$ cat src/rtl/calculate_sched_pkg.sv
// Shared types and constants for the calculate round-robin scheduler.
package calculate_sched_pkg;

    localparam int CALC_W      = 32;
    localparam int NREQ_DEF    = 4;
    localparam int TIMEOUT_DEF = 16;

    typedef enum logic [1:0] {
        S_IDLE  = 2'd0,
        S_START = 2'd1,
        S_WAIT  = 2'd2,
        S_RESP  = 2'd3
    } sched_state_e;

endpackage

$ cat src/rtl/calculate_rr_sched_rr_pick.sv
// Combinational round-robin picker: first set request at or after ptr, wrapping.
module rr_pick #(
    parameter int NREQ = 4,
    parameter int IDW  = 2
) (
    input  logic [NREQ-1:0] req,
    input  logic [IDW-1:0]  ptr,
    output logic [NREQ-1:0] grant,
    output logic [IDW-1:0]  idx,
    output logic            any
);

    logic [NREQ-1:0] rot;
    int              sel;

    // Rotate so bit 0 is the requester at ptr, take the lowest set bit, map back.
    always_comb begin
        rot   = NREQ'({req, req} >> ptr);
        any   = 1'b0;
        sel   = 0;
        for (int i = 0; i < NREQ; i++) begin
            if (!any && rot[i]) begin
                any = 1'b1;
                sel = i;
            end
        end
        idx   = IDW'((int'(ptr) + sel) % NREQ);
        grant = '0;
        for (int j = 0; j < NREQ; j++) begin
            grant[j] = any && (idx == IDW'(j));
        end
    end

endmodule

$ cat src/rtl/calculate_rr_sched.sv
// Round-robin scheduler sharing one ap_ctrl_hs `calculate` core between requesters.
//
//   state   | meaning
//   --------+-----------------------------------------------------------
//   S_IDLE  | pick a requester, latch its operands, pulse req_ready
//   S_START | core_ap_start high, combinational core completes here
//   S_WAIT  | waiting on ap_done; watchdog counts toward TIMEOUT-1
//   S_RESP  | result presented, held until resp_ready
module calculate_rr_sched
    import calculate_sched_pkg::*;
#(
    parameter int NREQ    = NREQ_DEF,
    parameter int IDW     = 2,
    parameter int TIMEOUT = TIMEOUT_DEF
) (
    input  logic                   ap_clk,
    input  logic                   ap_rst,
    input  logic [NREQ-1:0]        req_valid,
    input  logic [NREQ*CALC_W-1:0] req_a,
    input  logic [NREQ*CALC_W-1:0] req_b,
    output logic [NREQ-1:0]        req_ready,
    output logic                   resp_valid,
    input  logic                   resp_ready,
    output logic [IDW-1:0]         resp_id,
    output logic [CALC_W-1:0]      resp_data,
    output logic                   resp_err,
    output logic                   core_ap_start,
    output logic [CALC_W-1:0]      core_a,
    output logic [CALC_W-1:0]      core_b,
    input  logic                   core_ap_done,
    input  logic                   core_ap_ready,
    input  logic                   core_ap_idle,
    input  logic [CALC_W-1:0]      core_ap_return,
    output logic                   busy
);

    localparam int WCW = (TIMEOUT > 1) ? $clog2(TIMEOUT) : 1;

    sched_state_e      state_q, state_d;
    logic [IDW-1:0]    ptr_q, ptr_d;
    logic [IDW-1:0]    resp_id_q, resp_id_d;
    logic [CALC_W-1:0] core_a_q, core_a_d;
    logic [CALC_W-1:0] core_b_q, core_b_d;
    logic [CALC_W-1:0] resp_data_q, resp_data_d;
    logic              resp_err_q, resp_err_d;
    logic              start_q, start_d;
    logic [WCW-1:0]    wcnt_q, wcnt_d;

    logic [NREQ-1:0]   grant;
    logic [IDW-1:0]    grant_idx;
    logic              grant_any;

    // ap_idle carries nothing the scheduler needs; done/ready fully describe the core.
    logic              unused_idle;
    assign unused_idle = core_ap_idle;

    rr_pick #(
        .NREQ (NREQ),
        .IDW  (IDW)
    ) u_pick (
        .req   (req_valid),
        .ptr   (ptr_q),
        .grant (grant),
        .idx   (grant_idx),
        .any   (grant_any)
    );

    // State register and datapath flops.
    always_ff @(posedge ap_clk) begin
        if (ap_rst) begin
            state_q     <= S_IDLE;
            ptr_q       <= '0;
            resp_id_q   <= '0;
            core_a_q    <= '0;
            core_b_q    <= '0;
            resp_data_q <= '0;
            resp_err_q  <= 1'b0;
            start_q     <= 1'b0;
            wcnt_q      <= '0;
        end else begin
            state_q     <= state_d;
            ptr_q       <= ptr_d;
            resp_id_q   <= resp_id_d;
            core_a_q    <= core_a_d;
            core_b_q    <= core_b_d;
            resp_data_q <= resp_data_d;
            resp_err_q  <= resp_err_d;
            start_q     <= start_d;
            wcnt_q      <= wcnt_d;
        end
    end

    // Next-state and datapath updates; done beats the watchdog when both hit.
    always_comb begin
        state_d     = state_q;
        ptr_d       = ptr_q;
        resp_id_d   = resp_id_q;
        core_a_d    = core_a_q;
        core_b_d    = core_b_q;
        resp_data_d = resp_data_q;
        resp_err_d  = resp_err_q;
        start_d     = start_q;
        wcnt_d      = wcnt_q;
        case (state_q)
            S_IDLE: begin
                if (grant_any) begin
                    for (int j = 0; j < NREQ; j++) begin
                        if (grant[j]) begin
                            core_a_d = req_a[j*CALC_W +: CALC_W];
                            core_b_d = req_b[j*CALC_W +: CALC_W];
                        end
                    end
                    resp_id_d = grant_idx;
                    start_d   = 1'b1;
                    state_d   = S_START;
                end
            end
            S_START: begin
                wcnt_d = '0;
                if (core_ap_done) begin
                    resp_data_d = core_ap_return;
                    resp_err_d  = 1'b0;
                    start_d     = 1'b0;
                    state_d     = S_RESP;
                end else begin
                    if (core_ap_ready) begin
                        start_d = 1'b0;
                    end
                    state_d = S_WAIT;
                end
            end
            S_WAIT: begin
                wcnt_d = wcnt_q + WCW'(1);
                if (core_ap_ready) begin
                    start_d = 1'b0;
                end
                if (core_ap_done) begin
                    resp_data_d = core_ap_return;
                    resp_err_d  = 1'b0;
                    start_d     = 1'b0;
                    state_d     = S_RESP;
                end else if (wcnt_q == WCW'(TIMEOUT - 1)) begin
                    resp_data_d = '0;
                    resp_err_d  = 1'b1;
                    start_d     = 1'b0;
                    state_d     = S_RESP;
                end
            end
            S_RESP: begin
                start_d = 1'b0;
                if (resp_ready) begin
                    ptr_d   = (resp_id_q == IDW'(NREQ - 1)) ? '0 : resp_id_q + IDW'(1);
                    state_d = S_IDLE;
                end
            end
            default: state_d = S_IDLE;
        endcase
    end

    // Outputs decoded from state; req_ready only ever pulses in IDLE.
    always_comb begin
        req_ready  = (state_q == S_IDLE) ? grant : '0;
        resp_valid = (state_q == S_RESP);
        busy       = (state_q != S_IDLE);
    end

    assign resp_id       = resp_id_q;
    assign resp_data     = resp_data_q;
    assign resp_err      = resp_err_q;
    assign core_ap_start = start_q;
    assign core_a        = core_a_q;
    assign core_b        = core_b_q;

endmodule

$ cat config.mk
export PLATFORM = asap7
export DESIGN_NAME = calculate_rr_sched
export DESIGN_NICKNAME = d
export VERILOG_FILES = /design/src/rtl/calculate_sched_pkg.sv /design/src/rtl/calculate_rr_sched_rr_pick.sv /design/src/rtl/calculate_rr_sched.sv
export SDC_FILE = /design/constraint.sdc
export NUM_CORES = 1
export LEC_CHECK = 0
export ABC_AREA = 0
export BUFFER_PORTS_ARGS = -buffer_cell BUFx2_ASAP7_75t_R
export CORE_ASPECT_RATIO = 0.9
export CORE_MARGIN = 2.5
export CORE_UTILIZATION = 47
export CORNER = BC
export CTS_BUF_LIST = BUFx16f_ASAP7_75t_R
export DETAILED_ROUTE_END_ITERATION = 7
export PLACE_DENSITY = 0.91
export SLEW_MARGIN = 0
export SYNTH_ARGS = -nofsm -noshare
export SYNTH_HDL_FRONTEND = slang
export SYNTH_SLANG_ARGS = --single-unit
$ cat constraint.sdc
# times in ps, capacitances in fF
create_clock -name ap_clk -period 240 [get_ports ap_clk]
set_input_delay 48 -clock ap_clk [delete_from_list [all_inputs] [get_ports ap_clk]]
set_output_delay 48 -clock ap_clk [all_outputs]
set_load 5 [all_outputs]
==> results.tsv, run 1 <==
metric	value	unit
P_int	1.586	mW
vias in the first global route	8886	
Crit. End Element	primary output	
CTS Buf Count	9	
async set-reset flop share out of synthesis	0	%
RR Startpoint	ptr_q[1]$_SDFFE_PP0P_	
Worst-path clk slew	17	ps
final wirelength	3923	um
synthesis-to-layout area growth	36.65	%
Power Density	18130	nW/um^2
Hold Buf Count CTS	0	
syn avg cell area	0.1186	um^2
Vias per Instance	7.821	
Switching Share	32.94	%
post-synth top area share	32.99	%
Setup-failing EPs final	3	
dpl cells	1251	
failing checks	negative setup slack	
normalized max-slew margin	62.50	%
Pre-antenna DRT Iters	7	
unrepaired setup endpoints after global routing	true	
GRT overflow	0	
worst slew pin tran	120.0	ps
HP Class	in -> reg	
synthesized flop and latch total	108	
NetSw	0.7791	mW
Crit path largest cell delay	52	ps
deepest level of the CTS H-tree	3	
static leakage	81.16	nW
final hold violation count	0	
dpl hpwl	3091	um
number of vias in the routed layout	10010	
CTS tree	done	
syn_nets	1103	
IO Pins	404	
slowest CP cell	DFFHQNx2	
most frequent cells in the layout	BUFx2, INVx1, DFFHQNx1	
Die Ht	18.52	um
VDD IR max	6.855	mV
first-pass GRT wire length	5555	um
post-layout util	65.93	%
max-cap viol count	0	
final-report max-slew violation count	0	
Root Buffer	BUFx16f	
crit-path max FO	4	
synth unique cells	28	
global placer's final weighted congestion	0.5848	
DRT M2 WL	1083	um
total chip power	2.365	mW
Clock Power Share	31.0	%
Worst EP required	192	ps
gr usage total	12.16	%
most common cell after layout, fill and taps aside	BUFx2	
crit path time final	247.1	ps
WL M3	1471	um
CP startpoint	ptr_q[1]$_SDFFE_PP0P_	
Synth area leaders	DFFHQNx1, OA21x2, AO221x1	
synthesized instance count	805	
I/O Buffers	402	
CTS max path bufs	2	
Logic pwr share	34.1	%
fmax	4047	MHz
Reg power frac	34.9	%
Worst Setup Start Kind	flop	
Mapped Area	95.47	um^2
outcome	finished, violations left	
Hold WS	24.94	ps
M4 wire len	964	um
top_reg_cell synth	DFFHQNx1	
ANT nets after route	0	
critical path cell sequence	BUFx3 > AO221x1 > AOI21x1 > AND4x1 > BUFx3	
Synth warnings	1	
Initial Utilization	48.24	%
cell mode on critical path	BUFx3	
fillers	1043	
Nets	1475	
Non-Filler Instances	1280	
CORE AREA	197.9	um^2
Final WS setup	-7.106	ps
CP Class	reg -> out	
CP arrival	199	ps
Tcrit/Tclk final	103.0	%
Die Width	20.02	um
Sink Count	108	
ANT cells	0	
share of cells above drive strength 1	50.00	%
row cnt	49	
Die Footprint	370.8	um^2
Setup Skew	8.806	ps
Worst Hold Launch	core_ap_return[22]	
largest area contributor in the netlist	DFFHQNx1	
largest net degree at the start of global routing	66	
1st-iter DRT viols	417	
DRC	0	
wire per inst	3.065	um
register area share after synthesis	32.99	%
later-pin clock latency in the skew report	45	ps
==> routing by layer <==
layer	GRT usage, %	share of wire (%)	up-vias
M5	7.291	10	4
M7	0	0	-
M6	0	0	0
M2	22.72	28	4921
M1	-	-	3687
M4	11.18	25	228
M3	19.73	37	1171
==> worst paths after layout <==
| check | slack [ps] | endpoint | cells after the start |
|---|---|---|---|
| worst max-delay path | -7 | req_ready[3] | 5 |
| worst min-delay path | 25 | resp_data[22]$_SDFFE_PP0P_ | 3 |
| worst max register to register | 17 | core_b[27]$_SDFFE_PP0P_ | 7 |
| worst min register to register | 43 | core_a[13]$_SDFFE_PP0P_ | 2 |
==> metrics by stage <==
stage / setup TNS [ps] / worst slack [ps] / area, um^2
global placement: 0 / 11.89 / 124.5
CTS: -0.6606 / -0.6606 / 130.3
finish: -18.11 / -7.106 / 130.5
floorplan: 0 / 20.16 / 95.47
detailed placement: 0 / 11.43 / 124.5
global route: -17.55 / -6.370 / 130.5
==> power by group through the flow <==
stage / logic [mW] / registers [mW] / clock network (mW)
after floorplan: 0.560 / 0.842 / 0
after CTS: 0.805 / 0.827 / 0.737
after detailed placement: 0.796 / 0.847 / 0
final: 0.806 / 0.825 / 0.733
after global routing: 0.835 / 0.828 / 0.758
after global placement: 0.790 / 0.846 / 0
==> critical path: cells and delay by family (launching register included) <==
kind / cells / cell delay [ps]
flip-flops: 1 / 52
AO/OA/AOI/OAI: 2 / 38
buffers and inverters: 2 / 37
AND/OR/NAND/NOR: 1 / 24
==> area by class of cell <==
cell class,count,area (um^2),area share [%]
Multi-Input combinational cell,498,51.90,39.79
Timing Repair Buffer,447,34.47,26.42
Clock buffer,10,3.208,2.459
Tap cell,98,2.858,2.190
Sequential cell,108,31.52,24.16
Inverter,113,4.986,3.822
Clock inverter,6,1.516,1.162
==> synthesized netlist by cell type (9+ instances only) <==
master and number:
BUFx3 18, OR3x1 67, BUFx2 59, NAND2x1 9, AO32x1 67, AO21x1 10
OA21x2 101, AND3x1 105, AO221x1 68, INVx1 112, NOR2x1 36, DFFHQNx1 108
==> sequential cells by signal (all words and copies together) (netlist names) <==
signal and cells:
core_a 32, core_b 32, resp_data 32, wcnt_q 4, ptr_q 2, resp_id 2, state_q 2, core_ap_start 1
resp_err 1
==> logic make-up after synthesis <==
group / share of synthesized area (%)
flip-flops: 32.99
buffers and inverters: 12.69
AO/OA/AOI/OAI: 31.90
AND/OR/NAND/NOR: 22.08
XOR/XNOR: 0.3360
==> what timing repair did <==
action,CTS,global route
setup endpoints to repair,4,4
gates resized for setup,7,1
setup buffers,11,2
pin swaps,4,1
(Power assumes the default switching activity.)
==> inputs of run 2 (changes only) <==
- GPL_TIMING_DRIVEN: not set -> 0
==> run 2 against run 1 <==
Against the previous run: the flow still finishes with violations (negative setup slack); critical path type unchanged; clock power fell by 4.1%; critical endpoint is now req_ready[0]; sequential cell count stayed put; sequential share of layout area is 0.52 points lower; first-iteration DRC count shrank 23%; global-route usage is 0.37 points higher; non-clock buffer count is 53 higher; register-to-register slack lost 4 ps; largest power group is now combinational logic; combinational power up 3.1%.
==> results.tsv, run 2 (same netlist as run 1, synthesis figures left out) <==
metric	value	unit	change
outcome	finished, violations left		
failing checks	negative setup slack		
final wirelength	4072	um	+3.8%
Pre-antenna DRT Iters	4		-3
vias in the first global route	9040		+1.7%
ANT nets after route	0		unchanged
Clock Power Share	29.8	%	-1.2 points
final hold violation count	0		unchanged
Place WS	-5.975	ps	-17.40 ps
max-cap viol count	0		unchanged
cell mode on critical path	BUFx3		
worst slew pin tran	59.31	ps	-60.70 ps
fin area	133.2	um^2	+2.1%
1st-iter DRT viols	320		-23%
Nets	1528		+3.6%
Final WS setup	-1.516	ps	+5.590 ps
setup TNS	-2.691	ps	+15.42 ps
Non-Filler Instances	1333		+4.1%
Worst EP required	192	ps	about the same
Logic pwr share	35.2	%	+1.1 points
Initial Utilization	48.24	%	unchanged
dpl cells	1303		+4.2%
CP Class	reg -> out		
worst path bufs/invs	3		+1
CP delay by family, top	simple AND/OR/NAND/NOR gates		
Switching Share	33.65	%	+0.71 points
CTS tree	done		
most frequent cells in the layout	BUFx2, INVx1, DFFHQNx1		
dpl cell area	127.5	um^2	+2.4%
Reg power frac	34.9	%	about the same
dpl hpwl	3339	um	+8.0%
crit path time final	241.5	ps	-5.590 ps
CORE AREA	197.9	um^2	unchanged
Worst-path clk slew	15	ps	-2 ps
GRT overflow	0		unchanged
Hold WS	29.61	ps	+4.670 ps
Crit. End Element	primary output		
Power Density	17690	nW/um^2	-2.4%
number of vias in the routed layout	10330		+3.2%
Setup-failing EPs final	2		-1
crit-path max FO	8		+4
VDD IR max	7.332	mV	+7.0%
NetSw	0.7928	mW	+1.8%
row cnt	49		unchanged
synthesis-to-layout area growth	39.57	%	
ANT cells	0		unchanged
slowest CP cell	DFFHQNx1		
static leakage	82.57	nW	+1.7%
I/O Buffers	400		-0.50%
Die Ht	18.52	um	unchanged
unrepaired setup endpoints after global routing	true		
Setup Skew	4.798	ps	-4.008 ps
P_int	1.564	mW	-1.4%
Crit path largest cell delay	36	ps	-16 ps
Root Buffer	BUFx16f		
fillers	1097		+5.2%
fmax	4141	MHz	+2.3%
Sink Count	108		unchanged
wire per inst	3.055	um	-0.33%
Worst Setup Start Kind	flop		
CTS max path bufs	2		unchanged
CP arrival	194	ps	-6 ps
critical path cell sequence	BUFx3 > OR3x1 > AND3x1 > AOI21x1 > INVx1 > AND4x1 > BUFx3		
first-pass GRT wire length	5698	um	+2.6%
IO Pins	404		unchanged
DRC	0		unchanged
Hold Buf Count CTS	0		unchanged
global placer's final weighted congestion	0.5946		+1.7%
share of cells above drive strength 1	51.82	%	+1.8 points
CTS Buf Count	9		unchanged
most common cell after layout, fill and taps aside	BUFx2		
deepest level of the CTS H-tree	3		unchanged
normalized max-slew margin	81.47	%	+19 points
HP Class	in -> reg		
Die Footprint	370.8	um^2	unchanged
Die Width	20.02	um	unchanged
final-report max-slew violation count	0		unchanged
largest net degree at the start of global routing	22		-67%
later-pin clock latency in the skew report	41	ps	-4 ps
Tcrit/Tclk final	100.6	%	-2.3 points
gr usage total	12.53	%	+0.37 points
Vias per Instance	7.750		-0.91%
run 2: cell count changes in the layout (fill, tap and decap cells not counted), moves of 3 or more:
cell       delta
BUFx6f        -7
BUFx2        +55
CKINVDCx8     -3
BUFx3         +4
run 2: area by class of cell:
cell class	instances	area (um^2)	share of cell area, %
sequential	108	31.51	23.65
clock buffer	9	2.887	2.167
timing repair buffer	417	30.76	23.09
inverter	113	4.986	3.742
multi-input combinational	498	51.86	38.92
tap	98	2.858	2.145
buffer	83	6.838	5.132
clock inverter	7	1.545	1.160
run 2: timing repair:
action / in CTS / in global routing
pin swaps: 3 / 1
endpoints found under the setup margin: 4 / 4
gates resized for setup: 6 / 0
setup buffers: 14 / 4
run 2: worst paths after layout:
path	startpoint	to	slack (ps)	cells after the start
setup / recovery	ptr_q[0]$_SDFFE_PP0P_	req_ready[0]	-2	7
hold / removal	core_ap_return[22]	resp_data[22]$_SDFFE_PP0P_	30	3
setup reg to reg	ptr_q[1]$_SDFFE_PP0P_	core_a[9]$_SDFFE_PP0P_	13	9
hold reg to reg	core_a[24]$_SDFFE_PP0P_	core_a[24]$_SDFFE_PP0P_	43	2
run 2: tightest hold or removal path, stage by stage:
cell,delay [ps]
BUFx2,10
AND3x1,9
OA21x2,15
run 2: metal layers:
metal	share of wire (%)	GRT usage, %	vias up	wire length [um]
M5	9.9	7.129	4	405
M3	39	21.52	1102	1606
M7	0	0	-	0
M4	22	10.27	237	883
M6	0	0	0	0
M2	29	23.48	5195	1176
M1	-	-	3793	-
run 2: per-stage QoR:
stage,util [%],power [mW]
5_1_grt,67.33,2.407
3_5_place_dp,64.42,1.661
4_1_cts,67.16,2.352
6_report,67.33,2.357
3_3_place_gp,64.42,1.654
2_1_floorplan,-,1.402
run 2: power by group through the flow:
stage	Combinational (mW)	Clock, mW	Sequential, mW
floorplan	0.560	0	0.842
global placement	0.810	0	0.844
detailed placement	0.816	0	0.844
CTS	0.825	0.702	0.824
global route	0.859	0.724	0.825
finish	0.831	0.703	0.823
==> inputs of run 3 (changes only) <==
- clock period: 240 -> 231 ps (I/O delays scaled with it)
==> run 3 against run 2 <==
Against the previous run: the flow still finishes with violations (negative setup slack); non-clock buffer count increased by 1; die area unchanged; final cell count hardly changed; utilization about the same; first-iteration DRC count rose by 8.8%; global-route usage is essentially flat; clock power is 4.1% higher; via count increased by 0.26%; sequential power up 3.9%.
==> results.tsv, run 3 (same netlist as run 1, synthesis figures left out) <==
metric	value	unit	change
Pre-antenna DRT Iters	6		+2
Initial Utilization	48.24	%	unchanged
static leakage	82.71	nW	+0.17%
1st-iter DRT viols	348		+8.8%
fmax	4133	MHz	
ANT nets after route	0		unchanged
DRC	0		unchanged
Worst-path clk slew	15	ps	about the same
Reg power frac	34.9	%	about the same
worst path bufs/invs	3		unchanged
CP Class	reg -> out		
CTS max path bufs	2		unchanged
unrepaired setup endpoints after global routing	true		
failing checks	negative setup slack		
normalized max-slew margin	81.19	%	-0.28 points
Crit. End Element	primary output		
wire per inst	3.053	um	about the same
Logic pwr share	35.2	%	about the same
later-pin clock latency in the skew report	41	ps	about the same
deepest level of the CTS H-tree	3		unchanged
DRT M2 WL	1153	um	-2.0%
HP Class	in -> reg		
P_int	1.625	mW	+3.9%
synthesis-to-layout area growth	39.66	%	about the same
Die Ht	18.52	um	unchanged
Vias per Instance	7.765		+0.19%
outcome	finished, violations left		
number of vias in the routed layout	10360		+0.26%
Setup Skew	4.426	ps	-0.3720 ps
Register Area	31.51	um^2	unchanged
critical path cell sequence	BUFx3 > OR3x1 > AND3x1 > AOI21x1 > INVx1 > AND4x1 > BUFx3		
Hold Buf Count CTS	0		unchanged
most frequent cells in the layout	BUFx2, INVx1, DFFHQNx1		
final wirelength	4073	um	about the same
Worst Setup Start Kind	flop		
Tcrit/Tclk final	104.7	%	
slowest CP cell	DFFHQNx1		
CTS tree	done		
CP delay by family, top	simple AND/OR/NAND/NOR gates		
Root Buffer	BUFx16f		
WL M3	1605	um	about the same
I/O Buffers	400		unchanged
gr usage total	12.56	%	+0.029 points
Crit path largest cell delay	36	ps	about the same
vias in the first global route	9049		+0.10%
ANT cells	0		unchanged
share of cells above drive strength 1	51.94	%	+0.12 points
fillers	1098		+0.091%
VDD IR max	7.617	mV	+3.9%
Switching Share	33.67	%	about the same
CTS Buf Count	9		unchanged
cell mode on critical path	BUFx3		
final-report max-slew violation count	0		unchanged
dpl hpwl	3339	um	unchanged
total chip power	2.450	mW	+4.0%
NetSw	0.8248	mW	+4.0%
crit path time final	242.0	ps	
Worst EP required	185	ps	-7 ps
row cnt	49		unchanged
Hold WS	27.70	ps	-1.913 ps
Final WS setup	-10.97	ps	-9.450 ps
most common cell after layout, fill and taps aside	BUFx2		
Die Footprint	370.8	um^2	unchanged
CP arrival	196	ps	+2 ps
global placer's final weighted congestion	0.5946		unchanged
crit-path max FO	8		unchanged
largest net degree at the start of global routing	22		unchanged
M4 wire len	903	um	+2.3%
Sink Count	108		unchanged
multi-input gate area in the final layout	51.88	um^2	about the same
Power Density	18370	nW/um^2	+3.9%
Nets	1529		+0.065%
GRT overflow	0		unchanged
CORE AREA	197.9	um^2	unchanged
IO Pins	404		unchanged
Clock Power Share	29.9	%	about the same
Setup-failing EPs final	3		+1
final hold violation count	0		unchanged
first-pass GRT wire length	5709	um	+0.19%
Die Width	20.02	um	unchanged
worst slew pin tran	60.20	ps	+0.8918 ps
post-layout util	67.38	%	about the same
max-cap viol count	0		unchanged
-- run 3: changes by cell type in the layout (fill, tap and decap cells not counted) --
cell,previous run,this run
AO221x1,68,67
AO221x2,0,1
BUFx2,453,450
BUFx3,38,43
BUFx6f,7,6
-- run 3: per-layer routing --
layer / GRT usage [%] / part of all wire (%)
M2: 23.58 / 28
M3: 21.65 / 39
M4: 10.27 / 22
M5: 7.011 / 10
M6: 0 / 0
M7: 0 / 0
-- run 3: worst register-to-register path, stage delays in order, from the launching register on --
cell and delay, ps:
DFFHQNx2 49, BUFx6f 18, AO221x1 24, AOI21x1 17, BUFx3 17, BUFx3 13
BUFx3 20, BUFx3 24, OR3x1 17, AO32x1 18
-- run 3: per-stage QoR --
stage / area (um^2) / setup slack (ps) / setup TNS, ps / instances
after CTS: 133.1 / -10.11 / -26.53 / 1331
after global placement: 127.5 / -10.94 / -26.85 / 1303
after detailed placement: 127.5 / -11.38 / -29.73 / 1303
final: 133.3 / -10.97 / -29.38 / 1334
after global routing: 133.3 / -17.30 / -47.06 / 1334
after floorplan: 95.47 / 14.76 / 0 / 805
-- run 3: final timing paths --
path | slack (ps) | to | startpoint | depth (start not counted)
max | -11 | req_ready[0] | ptr_q[0]$_SDFFE_PP0P_ | 7
min | 28 | resp_data[4]$_SDFFE_PP0P_ | core_ap_return[4] | 3
max reg2reg | 6 | core_a[9]$_SDFFE_PP0P_ | ptr_q[1]$_SDFFE_PP0P_ | 9
min reg2reg | 43 | core_a[24]$_SDFFE_PP0P_ | core_a[24]$_SDFFE_PP0P_ | 2
-- run 3: power groups by stage --
stage               sequential [mW]  combinational [mW]  clock [mW]
floorplan                     0.875               0.582           0
global placement              0.877               0.842           0
detailed placement            0.877               0.848           0
CTS                           0.856               0.859       0.730
global route                  0.857               0.893       0.752
finish                        0.855               0.863       0.732
-- run 3: final cells by class --
type / instances / area share [%]
multi-input combinational: 498 / 38.91
sequential: 108 / 23.63
timing repair buffer: 419 / 23.20
buffer: 82 / 5.052
inverter: 113 / 3.740
clock buffer: 9 / 2.165
tap: 98 / 2.143
clock inverter: 7 / 1.159
-- run 3: timing repair --
action / in CTS / in global routing
setup buffers: 16 / 4
endpoints found under the setup margin: 4 / 4
pin swaps: 3 / 0
cloned: 0 / 0
gates resized for setup: 6 / 4
